===== src/rtl/render_rect_control_if.sv =====
// Requester-side handshake bundle for render_rect_control: two
// valid/ready request channels, each carrying a rectangle's x, y and colour.
interface render_rect_control_if #(
    parameter int CW = 3
);
    logic          req0_valid;
    logic [6:0]    req0_x;
    logic [6:0]    req0_y;
    logic [CW-1:0] req0_colour;
    logic          req0_ready;

    logic          req1_valid;
    logic [6:0]    req1_x;
    logic [6:0]    req1_y;
    logic [CW-1:0] req1_colour;
    logic          req1_ready;

    modport master (
        output req0_valid, req0_x, req0_y, req0_colour,
        output req1_valid, req1_x, req1_y, req1_colour,
        input  req0_ready, req1_ready
    );

    modport slave (
        input  req0_valid, req0_x, req0_y, req0_colour,
        input  req1_valid, req1_x, req1_y, req1_colour,
        output req0_ready, req1_ready
    );
endinterface


===== src/rtl/render_rect_control.sv =====
// Rectangle render sequencer: round-robin arbiter over two requesters, then
// drives the datapath load strobes and holds start_count for PIXELS cycles.
module render_rect_control #(
    parameter int PIXELS = 16,
    parameter int CW     = 3
) (
    input  logic                  clk,
    input  logic                  resetn,
    render_rect_control_if.slave  req,
    output logic [6:0]            data_in,
    output logic                  ld_x,
    output logic                  ld_y,
    output logic                  start_count,
    output logic [CW-1:0]         colour,
    output logic                  busy,
    output logic                  done,
    output logic                  grant
);
    localparam logic [2:0] IDLE   = 3'd0;
    localparam logic [2:0] LOAD_X = 3'd1;
    localparam logic [2:0] LOAD_Y = 3'd2;
    localparam logic [2:0] DRAW   = 3'd3;
    localparam logic [2:0] DONE   = 3'd4;

    localparam logic [7:0] LAST_PIXEL = 8'(PIXELS - 1);

    logic [2:0]    state;
    logic [7:0]    count;
    logic          last_served;
    logic [6:0]    cap_x;
    logic [6:0]    cap_y;
    logic [CW-1:0] cap_colour;

    logic any_valid;
    logic winner;
    logic accept;

    // Arbitration: a lone requester wins; on a tie the one not served last wins.
    // resetn gates accept so ready is low immediately while reset is held.
    always_comb begin
        any_valid = req.req0_valid | req.req1_valid;
        winner    = (req.req0_valid && req.req1_valid) ? ~last_served : req.req1_valid;
        accept    = resetn && (state == IDLE) && any_valid;
    end

    assign req.req0_ready = accept && !winner;
    assign req.req1_ready = accept &&  winner;

    // Control state: FSM, draw counter, round-robin pointer and grant.
    always_ff @(posedge clk or negedge resetn) begin
        if (!resetn) begin
            state       <= IDLE;
            count       <= 8'd0;
            last_served <= 1'b1;
            grant       <= 1'b0;
        end else begin
            case (state)
                IDLE: begin
                    if (accept) begin
                        state       <= LOAD_X;
                        last_served <= winner;
                        grant       <= winner;
                    end
                end
                LOAD_X: state <= LOAD_Y;
                LOAD_Y: begin
                    state <= DRAW;
                    count <= 8'd0;
                end
                DRAW: begin
                    if (count == LAST_PIXEL) begin
                        state <= DONE;
                        count <= 8'd0;
                    end else begin
                        count <= count + 8'd1;
                    end
                end
                DONE:    state <= IDLE;
                default: state <= IDLE;
            endcase
        end
    end

    // Payload capture on accept; outputs gate it by state, so it needs no reset.
    always_ff @(posedge clk) begin
        if (accept) begin
            cap_x      <= winner ? req.req1_x      : req.req0_x;
            cap_y      <= winner ? req.req1_y      : req.req0_y;
            cap_colour <= winner ? req.req1_colour : req.req0_colour;
        end
    end

    // Datapath strobes and status decoded from registered state only.
    always_comb begin
        data_in     = 7'd0;
        ld_x        = 1'b0;
        ld_y        = 1'b0;
        start_count = 1'b0;
        done        = 1'b0;
        busy        = (state != IDLE);
        colour      = (state != IDLE) ? cap_colour : '0;
        case (state)
            LOAD_X: begin
                data_in = cap_x;
                ld_x    = 1'b1;
            end
            LOAD_Y: begin
                data_in = cap_y;
                ld_y    = 1'b1;
            end
            DRAW:    start_count = 1'b1;
            DONE:    done        = 1'b1;
            default: ;
        endcase
    end
endmodule


===== src/flat_wrapper.sv =====
// flat-port wrapper written by rule: the top's interface ports become plain ports
module render_rect_control_flat 
#(
    parameter int PIXELS = 16,
    parameter int CW     = 3
)
  (clk, resetn, data_in, ld_x, ld_y, start_count, colour, busy, done, grant, req_req0_valid, req_req0_x, req_req0_y, req_req0_colour, req_req1_valid, req_req1_x, req_req1_y, req_req1_colour, req_req0_ready, req_req1_ready);
  render_rect_control_if #(.CW(CW)) req_i ();
  input  logic clk;
  input  logic resetn;
  output logic [6:0] data_in;
  output logic ld_x;
  output logic ld_y;
  output logic start_count;
  output logic [CW-1:0] colour;
  output logic busy;
  output logic done;
  output logic grant;
  input wire logic [$bits(req_i.req0_valid)-1:0] req_req0_valid;
  input wire logic [$bits(req_i.req0_x)-1:0] req_req0_x;
  input wire logic [$bits(req_i.req0_y)-1:0] req_req0_y;
  input wire logic [$bits(req_i.req0_colour)-1:0] req_req0_colour;
  input wire logic [$bits(req_i.req1_valid)-1:0] req_req1_valid;
  input wire logic [$bits(req_i.req1_x)-1:0] req_req1_x;
  input wire logic [$bits(req_i.req1_y)-1:0] req_req1_y;
  input wire logic [$bits(req_i.req1_colour)-1:0] req_req1_colour;
  output wire logic [$bits(req_i.req0_ready)-1:0] req_req0_ready;
  output wire logic [$bits(req_i.req1_ready)-1:0] req_req1_ready;
  assign req_i.req0_valid = req_req0_valid;
  assign req_i.req0_x = req_req0_x;
  assign req_i.req0_y = req_req0_y;
  assign req_i.req0_colour = req_req0_colour;
  assign req_i.req1_valid = req_req1_valid;
  assign req_i.req1_x = req_req1_x;
  assign req_i.req1_y = req_req1_y;
  assign req_i.req1_colour = req_req1_colour;
  assign req_req0_ready = req_i.req0_ready;
  assign req_req1_ready = req_i.req1_ready;
  render_rect_control #(.PIXELS(PIXELS), .CW(CW)) u_core (.clk(clk), .resetn(resetn), .req(req_i), .data_in(data_in), .ld_x(ld_x), .ld_y(ld_y), .start_count(start_count), .colour(colour), .busy(busy), .done(done), .grant(grant));
endmodule

===== config.mk =====
export PLATFORM = ihp-sg13g2
export DESIGN_NAME = render_rect_control_flat
export DESIGN_NICKNAME = d
export VERILOG_FILES = /design/src/rtl/render_rect_control_if.sv /design/src/rtl/render_rect_control.sv /design/src/flat_wrapper.sv
export SDC_FILE = /design/constraint.sdc
export NUM_CORES = 1
export LEC_CHECK = 0
export ABC_CLOCK_PERIOD_IN_PS = 1400
export BUFFER_PORTS_ARGS = -buffer_cell sg13g2_buf_1
export CAP_MARGIN = 20
export CELL_PAD_IN_SITES_DETAIL_PLACEMENT = 0
export CELL_PAD_IN_SITES_GLOBAL_PLACEMENT = 1
export CORE_UTILIZATION = 41
export CTS_BUF_LIST = sg13g2_buf_2
export CTS_CLUSTER_SIZE = 5
export DETAILED_ROUTE_END_ITERATION = 12
export PLACE_DENSITY_LB_ADDON = 0.1
export SLEW_MARGIN = 20
export SYNTH_ARGS = -nofsm -noshare
export SYNTH_HDL_FRONTEND = slang
export SYNTH_SLANG_ARGS = --single-unit

===== constraint.sdc =====
create_clock -name clk -period 1.4 [get_ports clk]
set_input_delay 0.14 -clock clk [delete_from_list [all_inputs] [get_ports clk]]
set_output_delay 0.14 -clock clk [all_outputs]
set_load 0.1 [all_outputs]

==> results of run 1 <==
[worst min-delay path, delay by kind of cell]
family	cells	cell delay, ps
compound gates	1	50
buf+inv	2	80
[how the worst max path moves through the flow]
stage	start	to	depth (start not counted)
finish	u_core.state[2]$_DFFE_PN0P_	done	3
floorplan	u_core.state[1]$_DFFE_PN0P_	ld_y	4
CTS	u_core.state[0]$_DFFE_PN0P_	data_in[4]	6
global placement	u_core.state[1]$_DFFE_PN0P_	u_core.cap_y[5]$_DFFE_PP_	6
detailed placement	u_core.state[1]$_DFFE_PN0P_	u_core.cap_y[5]$_DFFE_PP_	6
global route	u_core.state[0]$_DFFE_PN0P_	start_count	4
[area by class of cell]
| type | count | area (µm²) |
|---|---|---|
| Fill cell | 393 | 2960 |
| Sequential cell | 30 | 1470 |
| Multi-Input combinational cell | 115 | 1210 |
| Timing Repair Buffer | 71 | 691 |
| Inverter | 23 | 127 |
| Tie cell | 17 | 123 |
| Clock buffer | 9 | 81.6 |
| Clock inverter | 2 | 10.9 |
[layer usage]
layer,routed length [µm],up-vias
Metal1,-,804
Metal4,67,0
Metal3,2640,14
Metal2,3590,662
Metal5,0,-
[kinds of logic (layout without fill, tap and decap cells)]
| logic type | count (synthesis) | after routing |
|---|---|---|
| compound gates | 54 | 54 |
| buf+inv | 33 | 105 |
| flops | 30 | 30 |
| mux | 8 | 8 |
| other cells | 1 | 17 |
| simple gates | 53 | 53 |
[repair_timing]
item / CTS / global route
resized for setup: 2 / 3
hold buffers: 0 / 0
setup buffers: 1 / 1
pin swaps: 1 / 0
endpoints found under the setup margin: 5 / 9
[power breakdown]
group	internal, mW	switching (mW)	total [mW]
Combinational	0.317	0.653	0.969
Clock	0.130	0.203	0.333
Sequential	1.38	0.103	1.49
[cell usage after synthesis, drive strengths merged]
| library cell | number | area share |
|---|---|---|
| and4 | 2 | 0.0099 |
| nand3b | 1 | 0.0043 |
| nand2 | 7 | 0.019 |
| a22oi | 20 | 0.074 |
| inv | 23 | 0.043 |
| or2 | 2 | 0.0062 |
| nand4 | 1 | 0.0037 |
| nor2 | 13 | 0.032 |
| or4 | 1 | 0.0050 |
| nor4 | 4 | 0.015 |
| o21ai | 25 | 0.077 |
| nor2b | 5 | 0.015 |
| nand3 | 3 | 0.0093 |
| nand2b | 3 | 0.011 |
| a21o | 3 | 0.013 |
| and2 | 1 | 0.0031 |
| dfrbpq | 30 | 0.50 |
| tiehi | 1 | 0.0025 |
| mux2 | 8 | 0.050 |
| a21oi | 6 | 0.019 |
| buf | 10 | 0.053 |
| nor3 | 10 | 0.033 |
[registers in the layout (all words and copies together), names as in the netlist]
signal,flops
u_core.count,8
u_core.last_served,1
u_core.cap_colour,3
u_core.grant,1
u_core.cap_y,7
u_core.state,3
u_core.cap_x,7
[metrics by stage]
step                setup slack [ps]  power, mW  std cells  instance area [µm²]  hold WS (ps)
finish                           115       2.79        267                 3710          62.3
global route                    4.85       2.93        267                 3710          34.8
CTS                             6.71       2.79        266                 3700          53.2
detailed placement               195       2.46        254                 3590           283
global placement                 238       2.45        254                 3590           278
floorplan                        131       2.18        195                 3080           237
==> results by group, run 1 <==
Critical path
  – CP Class: flip-flop to output port
  – Kind of cell adding the most delay to the critical path: buffers and inverters
  – Reg2Reg Setup Slack: 210 ps
  – Critical-path cell list: buf_1 > and2_1 > buf_2
  – Buf/Inv on CP: 2
  – Reg2reg start: u_core.state[1]$_DFFE_PN0P_
  – Max incr delay on CP: 280 ps
  – FF-to-FF End: u_core.cap_x[3]$_DFFE_PP_
  – Worst path required time: 1260 ps
  – Setup crit end kind: output port
  – Startpoint types: flip-flop
  – Critical Path AT: 1150 ps
  – Worst path slowest cell: buf_1
  – CP Max Fanout: 8
  – R2r worst-path depth: 6

Logic synthesis
  – Post-synthesis sequential area ratio: 0.502
  – Synth Register Bits: 30
  – Simple-gate share of the synthesized area: 0.167
  – Yosys cell types: 28
  – Main combinational cell family by area after synthesis: compound AO/OA/AOI/OAI gates
  – XOR/XNOR share of the synthesized area: 0
  – Post-Syn Area: 2930 µm²
  – Post-synthesis mux area share: 0.0496
  – Compound-Gate Fraction of Synth Area: 0.183
  – Ys Warns: 1
  – Syn avg cell area: 16.4 µm²
  – Syn Inst Count: 179

Global route
  – GR Layer Usage Metal4: 0
  – Largest net degree at the start of global routing: 9
  – Global-route usage over all layers: 0.0658
  – Antenna violations before repair: 0
  – Routing usage on Metal2: 0.176
  – Top Usage Layer GRT: Metal2
  – Vias in the first global route: 1608
  – Global-route wire length before repair: 10100 µm
  – Metal3 Track Usage GR: 0.0972
  – Gr ovfl total: 0

Final layout
  – Diodes inserted: 0
  – Most frequent cells in the layout: buf_1 (52), dfrbpq_1 (30), o21ai_1 (25)
  – Post-layout util: 0.557
  – Share of cells above drive strength 1: 0.154
  – Nets: 305
  – Area growth syn-to-layout: 26.8%
  – Leading cell type in the layout, fill and taps excluded: buf_1

Clock network
  – Clock tree buffer depth: 2
  – Clk Latency, worst-skew pair: 240 ps
  – H-Tree Depth: 3
  – Num Clock Sinks: 30
  – CTS tree: done
  – Worst-path clk slew: 50 ps
  – CTS Buf Count: 9
  – CTS root buf: buf_2

Placement
  – Port bufs: 55
  – RePlAce Congestion: 0.549
  – HPWL Detailed: 4930 µm

Floorplan
  – Total core area: 6670 µm²
  – N_taps: 0
  – Total Die Area: 14300 µm²
  – Standard-cell rows: 21
  – I/O pin total: 56
  – DIE HEIGHT: 120 µm
  – Die width: 120 µm
  – Initial core utilization: 0.439

Routing
  – Vias per cell: 5.54
  – ANT nets after route: 0
  – Initial drt markers: 75
  – Routed Wire Length: 6290 µm
  – Post-detailed-route wirelength per cell: 23.6 µm
  – Routed via count: 1480
  – DRC: 0
  – First-pass DRT Iterations: 4

STA
  – Max-fanout violation count: 0
  – Fmax: 778 MHz
  – Max Slew Vio Count: 0
  – RSZ-0062 raised after global routing: false
  – Final setup fails: 0
  – Slew of the pin with the lowest slew margin: 423 ps
  – Crit path time final: 1290 ps
  – Setup_tns: 0 ps
  – Final Hold Viols: 0
  – Clock Skew: 7.95 ps
  – Period utilisation layout: 0.918
  – Max_slew headroom: 0.831

Power
  – Pwr dens: 751 nW/µm²
  – VDD IR max: 6.17 mV
  – Leak: 201 nW

Run
  – Max cap viols: 0

Hold path
  – WHS Endpoint: u_core.cap_x[5]$_DFFE_PP_
  – HP Start: req_req0_x[5]
  – Worst Hold Depth: 3
  – Hold Crit Class: input pin to flip-flop

Status
  – Status: finished clean
No activity file was read; power rests on OpenSTA's default activity.
==> inputs of run 2 (changes only) <==
--- a/config.mk
+++ b/config.mk
@@ -14,7 +14,9 @@
 export CTS_BUF_LIST = sg13g2_buf_2
 export CTS_CLUSTER_SIZE = 5
 export DETAILED_ROUTE_END_ITERATION = 12
+export GPL_ROUTABILITY_DRIVEN = 0
 export PLACE_DENSITY_LB_ADDON = 0.1
+export RECOVER_POWER = 100
 export SLEW_MARGIN = 20
 export SYNTH_ARGS = -nofsm -noshare
 export SYNTH_HDL_FRONTEND = slang
==> results by group, run 2 (synthesized netlist as in run 1, its figures left out) <==
Status
  – Status: finished clean

Routing
  – Routed via count: 1454 (-1.8%)
  – Initial drt markers: 54 (-28%)
  – DRC: 0 (unchanged)
  – First-pass DRT Iterations: 4 (unchanged)
  – Routed Wire Length: 6280 µm (-0.21%)
  – Post-detailed-route wirelength per cell: 23.5 µm (-0.21%)
  – ANT nets after route: 0 (unchanged)
  – Vias per cell: 5.45 (-1.8%)

Hold path
  – Hold Crit Class: input pin to flip-flop

Power
  – Clock power frac: 0.119 (about the same)
  – Sw power: 0.956 mW (-0.37%)
  – Combinational share of power: 0.346 (-0.002)
  – Pint: 1.83 mW (-0.18%)
  – Pwr dens: 753 nW/µm² (+0.29%)
  – Net Sw Frac: 0.344 (-0.000428)
  – Power consumption: 2.78 mW (-0.25%)
  – VDD IR max: 6.17 mV (-0.12%)
  – Leak: 201 nW (about the same)
  – Reg power frac: 0.535 (+0.002)

STA
  – Max-fanout violation count: 0 (unchanged)
  – Clock Skew: 8.63 ps (+0.683 ps)
  – Max Slew Vio Count: 0 (unchanged)
  – Final setup fails: 0 (unchanged)
  – RSZ-0062 raised after global routing: false
  – Period utilisation layout: 0.906 (-0.0115)
  – Final Hold Viols: 0 (unchanged)
  – Max_slew headroom: 0.827 (-0.00420)
  – Crit path time final: 1270 ps (-16.1 ps)
  – Slew of the pin with the lowest slew margin: 434 ps (+10.5 ps)
  – Fmax: 788 MHz (+1.3%)
  – Setup_tns: 0 ps (unchanged)

Critical path
  – Worst path required time: 1260 ps (about the same)
  – Setup crit end kind: output port
  – CP Max Fanout: 7 (-1)
  – Critical Path AT: 1130 ps (-20 ps)
  – Startpoint types: flip-flop
  – CP Class: flip-flop to output port

Final layout
  – Diodes inserted: 0 (unchanged)
  – Most frequent cells in the layout: buf_1 (54), dfrbpq_1 (30), o21ai_1 (25)
  – Share of cells above drive strength 1: 0.131 (-0.0225)
  – Leading cell type in the layout, fill and taps excluded: buf_1
  – Nets: 305 (unchanged)
  – Area growth syn-to-layout: 26.1%
  – Biggest regs: u_core.count (8), u_core.cap_x (7), u_core.cap_y (7)
  – Non-filler cells, final: 267 (unchanged)
  – Max reg flops: 8 (unchanged)
  – Fillers: 396 (+0.76%)
  – Biggest register: u_core.count

Floorplan
  – Die width: 120 µm (unchanged)
  – Standard-cell rows: 21 (unchanged)
  – Total core area: 6670 µm² (unchanged)
  – DIE HEIGHT: 120 µm (unchanged)
  – N_taps: 0 (unchanged)
  – Initial core utilization: 0.439 (unchanged)
  – Total Die Area: 14300 µm² (unchanged)
  – I/O pin total: 56 (unchanged)

Run
  – Max cap viols: 0 (unchanged)

Placement
  – Placed Cells: 254 (unchanged)
  – HPWL Detailed: 4930 µm (unchanged)
  – Port bufs: 55 (unchanged)

Clock network
  – CTS tree: done
  – Clock tree buffer depth: 2 (unchanged)
  – Worst-path clk slew: 50 ps (about the same)
  – CTS root buf: buf_2
  – CTS Buf Count: 9 (unchanged)
  – Num Clock Sinks: 30 (unchanged)
  – # hold bufs at CTS: 0 (unchanged)
  – Clk Latency, worst-skew pair: 240 ps (about the same)
  – H-Tree Depth: 3 (unchanged)

Global route
  – Global-route wire length before repair: 10100 µm (unchanged)
  – Antenna violations before repair: 0 (unchanged)
  – Vias in the first global route: 1608 (unchanged)
  – Gr ovfl total: 0 (unchanged)
  – Global-route usage over all layers: 0.0658 (unchanged)
  – Largest net degree at the start of global routing: 9 (unchanged)
run 2: changes by cell type in the layout (fill, tap and decap cells not counted):
cell / previous run / this run
nor2_2: 7 / 4
nand2b_1: 2 / 3
nand2b_2: 1 / 0
nor2_1: 6 / 9
buf_1: 52 / 54
buf_2: 17 / 15
run 2: layout make-up:
class	count	area (µm²)	share of cell area
tie cells	17	123	0.0334
flip-flops and latches	30	1470	0.398
multi-input cells	115	1190	0.323
inverters	23	127	0.0344
clock inverters	2	10.9	0.00295
clock buffers	9	81.6	0.0221
repair buffers	71	688	0.186
run 2: metrics by stage:
step / area [µm²] / util / setup slack (ps) / hold slack, ps
2_1_floorplan: 3080 / - / 131 / 237
3_3_place_gp: 3590 / 0.539 / 238 / 278
3_5_place_dp: 3590 / 0.539 / 195 / 283
4_1_cts: 3700 / 0.554 / 6.71 / 53.2
5_1_grt: 3690 / 0.554 / 4.85 / 34.8
6_report: 3690 / 0.554 / 131 / 62.2
run 2: repair_timing:
| action | in CTS | in global routing |
|---|---|---|
| setup endpoints to repair | 5 | 9 |
| gates resized for setup | 2 | 3 |
| setup buffers | 1 | 1 |
| pin swaps | 1 | 0 |
run 2: path summary, 6_finish.rpt:
kind	startpoint	slack [ps]	end	cells past startpoint
worst min-delay path	req_req0_x[5]	60	u_core.cap_x[5]$_DFFE_PP_	3
worst max register to register	u_core.state[1]$_DFFE_PN0P_	150	u_core.cap_x[3]$_DFFE_PP_	6
min in group asynchronous	resetn	340	u_core.last_served$_DFFE_PN1P_	2
max in group asynchronous	resetn	960	u_core.count[4]$_DFFE_PN0P_	2
worst min register to register	u_core.last_served$_DFFE_PN1P_	300	u_core.last_served$_DFFE_PN1P_	2
worst max-delay path	u_core.state[1]$_DFFE_PN0P_	130	data_in[3]	4
run 2: per-layer routing:
metal | wire [µm] | GRT usage
Metal2 | 3600 | 0.176
Metal3 | 2610 | 0.0972
Metal4 | 70 | 0
Metal5 | 0 | 0
run 2: power groups by stage:
stage | Sequential (mW) | Combinational [mW] | Clock, mW
6_report | 1.49 | 0.963 | 0.332
5_1_grt | 1.50 | 1.04 | 0.382
4_1_cts | 1.49 | 0.968 | 0.342
3_5_place_dp | 1.50 | 0.960 | 0
3_3_place_gp | 1.50 | 0.958 | 0
2_1_floorplan | 1.49 | 0.692 | 0
run 2: worst max-delay path: stages, from the launching register on:
cell and delay [ps]:
dfrbpq_1 270, nor2b_2 250, a22oi_1 120, nor2_1 110, buf_8 140
==> inputs of run 3 (changes only) <==
--- a/config.mk
+++ b/config.mk
@@ -8,15 +8,14 @@
 export ABC_CLOCK_PERIOD_IN_PS = 1400
 export BUFFER_PORTS_ARGS = -buffer_cell sg13g2_buf_1
 export CAP_MARGIN = 20
-export CELL_PAD_IN_SITES_DETAIL_PLACEMENT = 0
-export CELL_PAD_IN_SITES_GLOBAL_PLACEMENT = 1
-export CORE_UTILIZATION = 41
+export CORE_UTILIZATION = 50
 export CTS_BUF_LIST = sg13g2_buf_2
 export CTS_CLUSTER_SIZE = 5
 export DETAILED_ROUTE_END_ITERATION = 12
 export GPL_ROUTABILITY_DRIVEN = 0
-export PLACE_DENSITY_LB_ADDON = 0.1
+export PLACE_DENSITY = 0.79
 export RECOVER_POWER = 100
+export SKIP_LAST_GASP = 1
 export SLEW_MARGIN = 20
 export SYNTH_ARGS = -nofsm -noshare
 export SYNTH_HDL_FRONTEND = slang
==> results by group, run 3 (synthesized netlist as in run 1, its figures left out) <==
Status
  – Status: finished clean

Global route
  – Global-route usage over all layers: 0.0718 (+0.00597)
  – Global-route wire length before repair: 9620 µm (-4.9%)
  – Largest net degree at the start of global routing: 9 (unchanged)
  – Antenna violations before repair: 0 (unchanged)
  – Top Usage Layer GRT: Metal2
  – GR Layer Usage Metal4: 0 (unchanged)
  – Metal3 Track Usage GR: 0.114 (+0.0172)
  – Vias in the first global route: 1548 (-3.7%)
  – Gr ovfl total: 0 (unchanged)
  – Routing usage on Metal2: 0.181 (+0.00528)

Floorplan
  – Total Die Area: 12400 µm² (-13%)
  – Standard-cell rows: 19 (-9.5%)
  – Total core area: 5450 µm² (-18%)
  – Die width: 112 µm (-6.7%)
  – Initial core utilization: 0.538 (+0.0985)
  – I/O pin total: 56 (unchanged)
  – N_taps: 0 (unchanged)
  – DIE HEIGHT: 112 µm (-6.7%)

Critical path
  – Critical Path AT: 1200 ps (+70 ps)
  – CP Max Fanout: 7 (unchanged)
  – Critical-path cell list: nor3_2 > and4_1 > buf_8 > buf_8
  – CP Class: flip-flop to output port
  – Worst path required time: 1260 ps (about the same)
  – Setup crit end kind: output port
  – Cell mode on critical path: buf_8
  – Startpoint types: flip-flop
  – Worst path slowest cell: and4_1
  – Max incr delay on CP: 310 ps (+40 ps)

Power
  – Reg power frac: 0.538 (+0.003)
  – Net Sw Frac: 0.341 (-0.00291)
  – Leak: 130 nW (-35%)
  – Pwr dens: 743 nW/µm² (-1.3%)
  – Pint: 1.83 mW (about the same)
  – Clock power frac: 0.115 (-0.004)
  – Combinational share of power: 0.347 (about the same)
  – Sw power: 0.944 mW (-1.2%)
  – VDD IR max: 4.20 mV (-32%)

Final layout
  – Area growth syn-to-layout: 27.3%
  – Diodes inserted: 0 (unchanged)
  – Nets: 306 (+0.33%)
  – Biggest register: u_core.count
  – Max reg flops: 8 (unchanged)
  – Biggest regs: u_core.count (8), u_core.cap_x (7), u_core.cap_y (7)
  – Leading cell type in the layout, fill and taps excluded: buf_1
  – Most frequent cells in the layout: buf_1 (52), dfrbpq_1 (30), inv_1 (25), o21ai_1 (25), a22oi_1 (20)
  – Share of cells above drive strength 1: 0.153 (+0.0219)
  – Post-layout util: 0.685 (+0.131)

Clock network
  – Clock tree buffer depth: 2 (unchanged)
  – # hold bufs at CTS: 0 (unchanged)
  – Worst-path clk slew: 50 ps (about the same)
  – CTS root buf: buf_2
  – Clk Latency, worst-skew pair: 240 ps (about the same)
  – CTS Buf Count: 9 (unchanged)
  – H-Tree Depth: 3 (unchanged)
  – Num Clock Sinks: 30 (unchanged)
  – CTS tree: done

Routing
  – First-pass DRT Iterations: 4 (unchanged)
  – Initial drt markers: 84 (+56%)
  – Routed Wire Length: 6140 µm (-2.1%)
  – Routed via count: 1487 (+2.3%)
  – DRC: 0 (unchanged)
  – Post-detailed-route wirelength per cell: 22.9 µm (-2.5%)
  – Vias per cell: 5.55 (+1.9%)
  – ANT nets after route: 0 (unchanged)

STA
  – WHS: 66.0 ps (+3.74 ps)
  – Max-fanout violation count: 0 (unchanged)
  – Period utilisation layout: 0.954 (+0.0479)
  – Final setup fails: 0 (unchanged)
  – Final setup margin: 63.9 ps (-67.1 ps)
  – Max_slew headroom: 0.833 (+0.00630)
  – Fmax: 748 MHz (-5.0%)
  – RSZ-0062 raised after global routing: true
  – Clock Skew: 6.17 ps (-2.47 ps)
  – Final Hold Viols: 0 (unchanged)
  – Max Slew Vio Count: 0 (unchanged)
  – Slew of the pin with the lowest slew margin: 418 ps (-15.8 ps)
  – Crit path time final: 1340 ps (+67.1 ps)
  – Setup_tns: 0 ps (unchanged)

Placement
  – Post-Place Setup Slack: 200 ps (+4.73 ps)
  – HPWL Detailed: 4790 µm (-2.8%)
  – Port bufs: 55 (unchanged)

Run
  – Max cap viols: 0 (unchanged)

Hold path
  – Hold Crit Class: input pin to flip-flop
## run 3: critical path, delay by kind of cell (launching register included)
kind / cells / cell delay [ps]
and+or+nand+nor: 2 / 480
DFF: 1 / 240
buffers and inverters: 2 / 250
## run 3: what timing repair did
action,in CTS,in global routing
pin swaps,0,1
setup endpoints to repair,7,10
gates resized for setup,1,3
setup buffers,0,1
## run 3: final cells by class
type | instances | area, µm²
Sequential cell | 30 | 1470
Timing Repair Buffer | 72 | 709
Clock inverter | 2 | 10.9
Inverter | 23 | 125
Multi-Input combinational cell | 115 | 1210
Clock buffer | 9 | 81.6
Tie cell | 17 | 123
Fill cell | 274 | 1720
## run 3: power groups by stage
stage / registers, mW / logic (mW) / clock network, mW
global placement: 1.50 / 0.943 / 0
global route: 1.51 / 1.02 / 0.370
finish: 1.49 / 0.962 / 0.319
detailed placement: 1.50 / 0.953 / 0
CTS: 1.49 / 0.961 / 0.328
floorplan: 1.49 / 0.692 / 0
## run 3: path summary, 6_finish.rpt
kind / cells past startpoint / start / to / slack [ps]
min in group asynchronous: 1 / resetn / u_core.last_served$_DFFE_PN1P_ / 130
setup / recovery: 4 / u_core.state[1]$_DFFE_PN0P_ / req_req1_ready / 60
setup reg to reg: 6 / u_core.state[1]$_DFFE_PN0P_ / u_core.count[7]$_DFFE_PN0P_ / 210
hold reg to reg: 2 / u_core.last_served$_DFFE_PN1P_ / u_core.last_served$_DFFE_PN1P_ / 300
max in group asynchronous: 3 / resetn / u_core.count[2]$_DFFE_PN0P_ / 760
hold / removal: 3 / req_req0_x[3] / u_core.cap_x[3]$_DFFE_PP_ / 70
## run 3: metal layers
metal | wire [µm] | vias to the layer above
Metal5 | 0 | -
Metal4 | 217 | 0
Metal3 | 2630 | 46
Metal2 | 3290 | 634
Metal1 | - | 807
## run 3: stage by stage
stage | std cells | total power, mW | area, µm²
CTS | 267 | 2.78 | 3720
floorplan | 195 | 2.18 | 3080
finish | 268 | 2.77 | 3730
detailed placement | 256 | 2.45 | 3620
global route | 268 | 2.90 | 3730
global placement | 256 | 2.44 | 3620
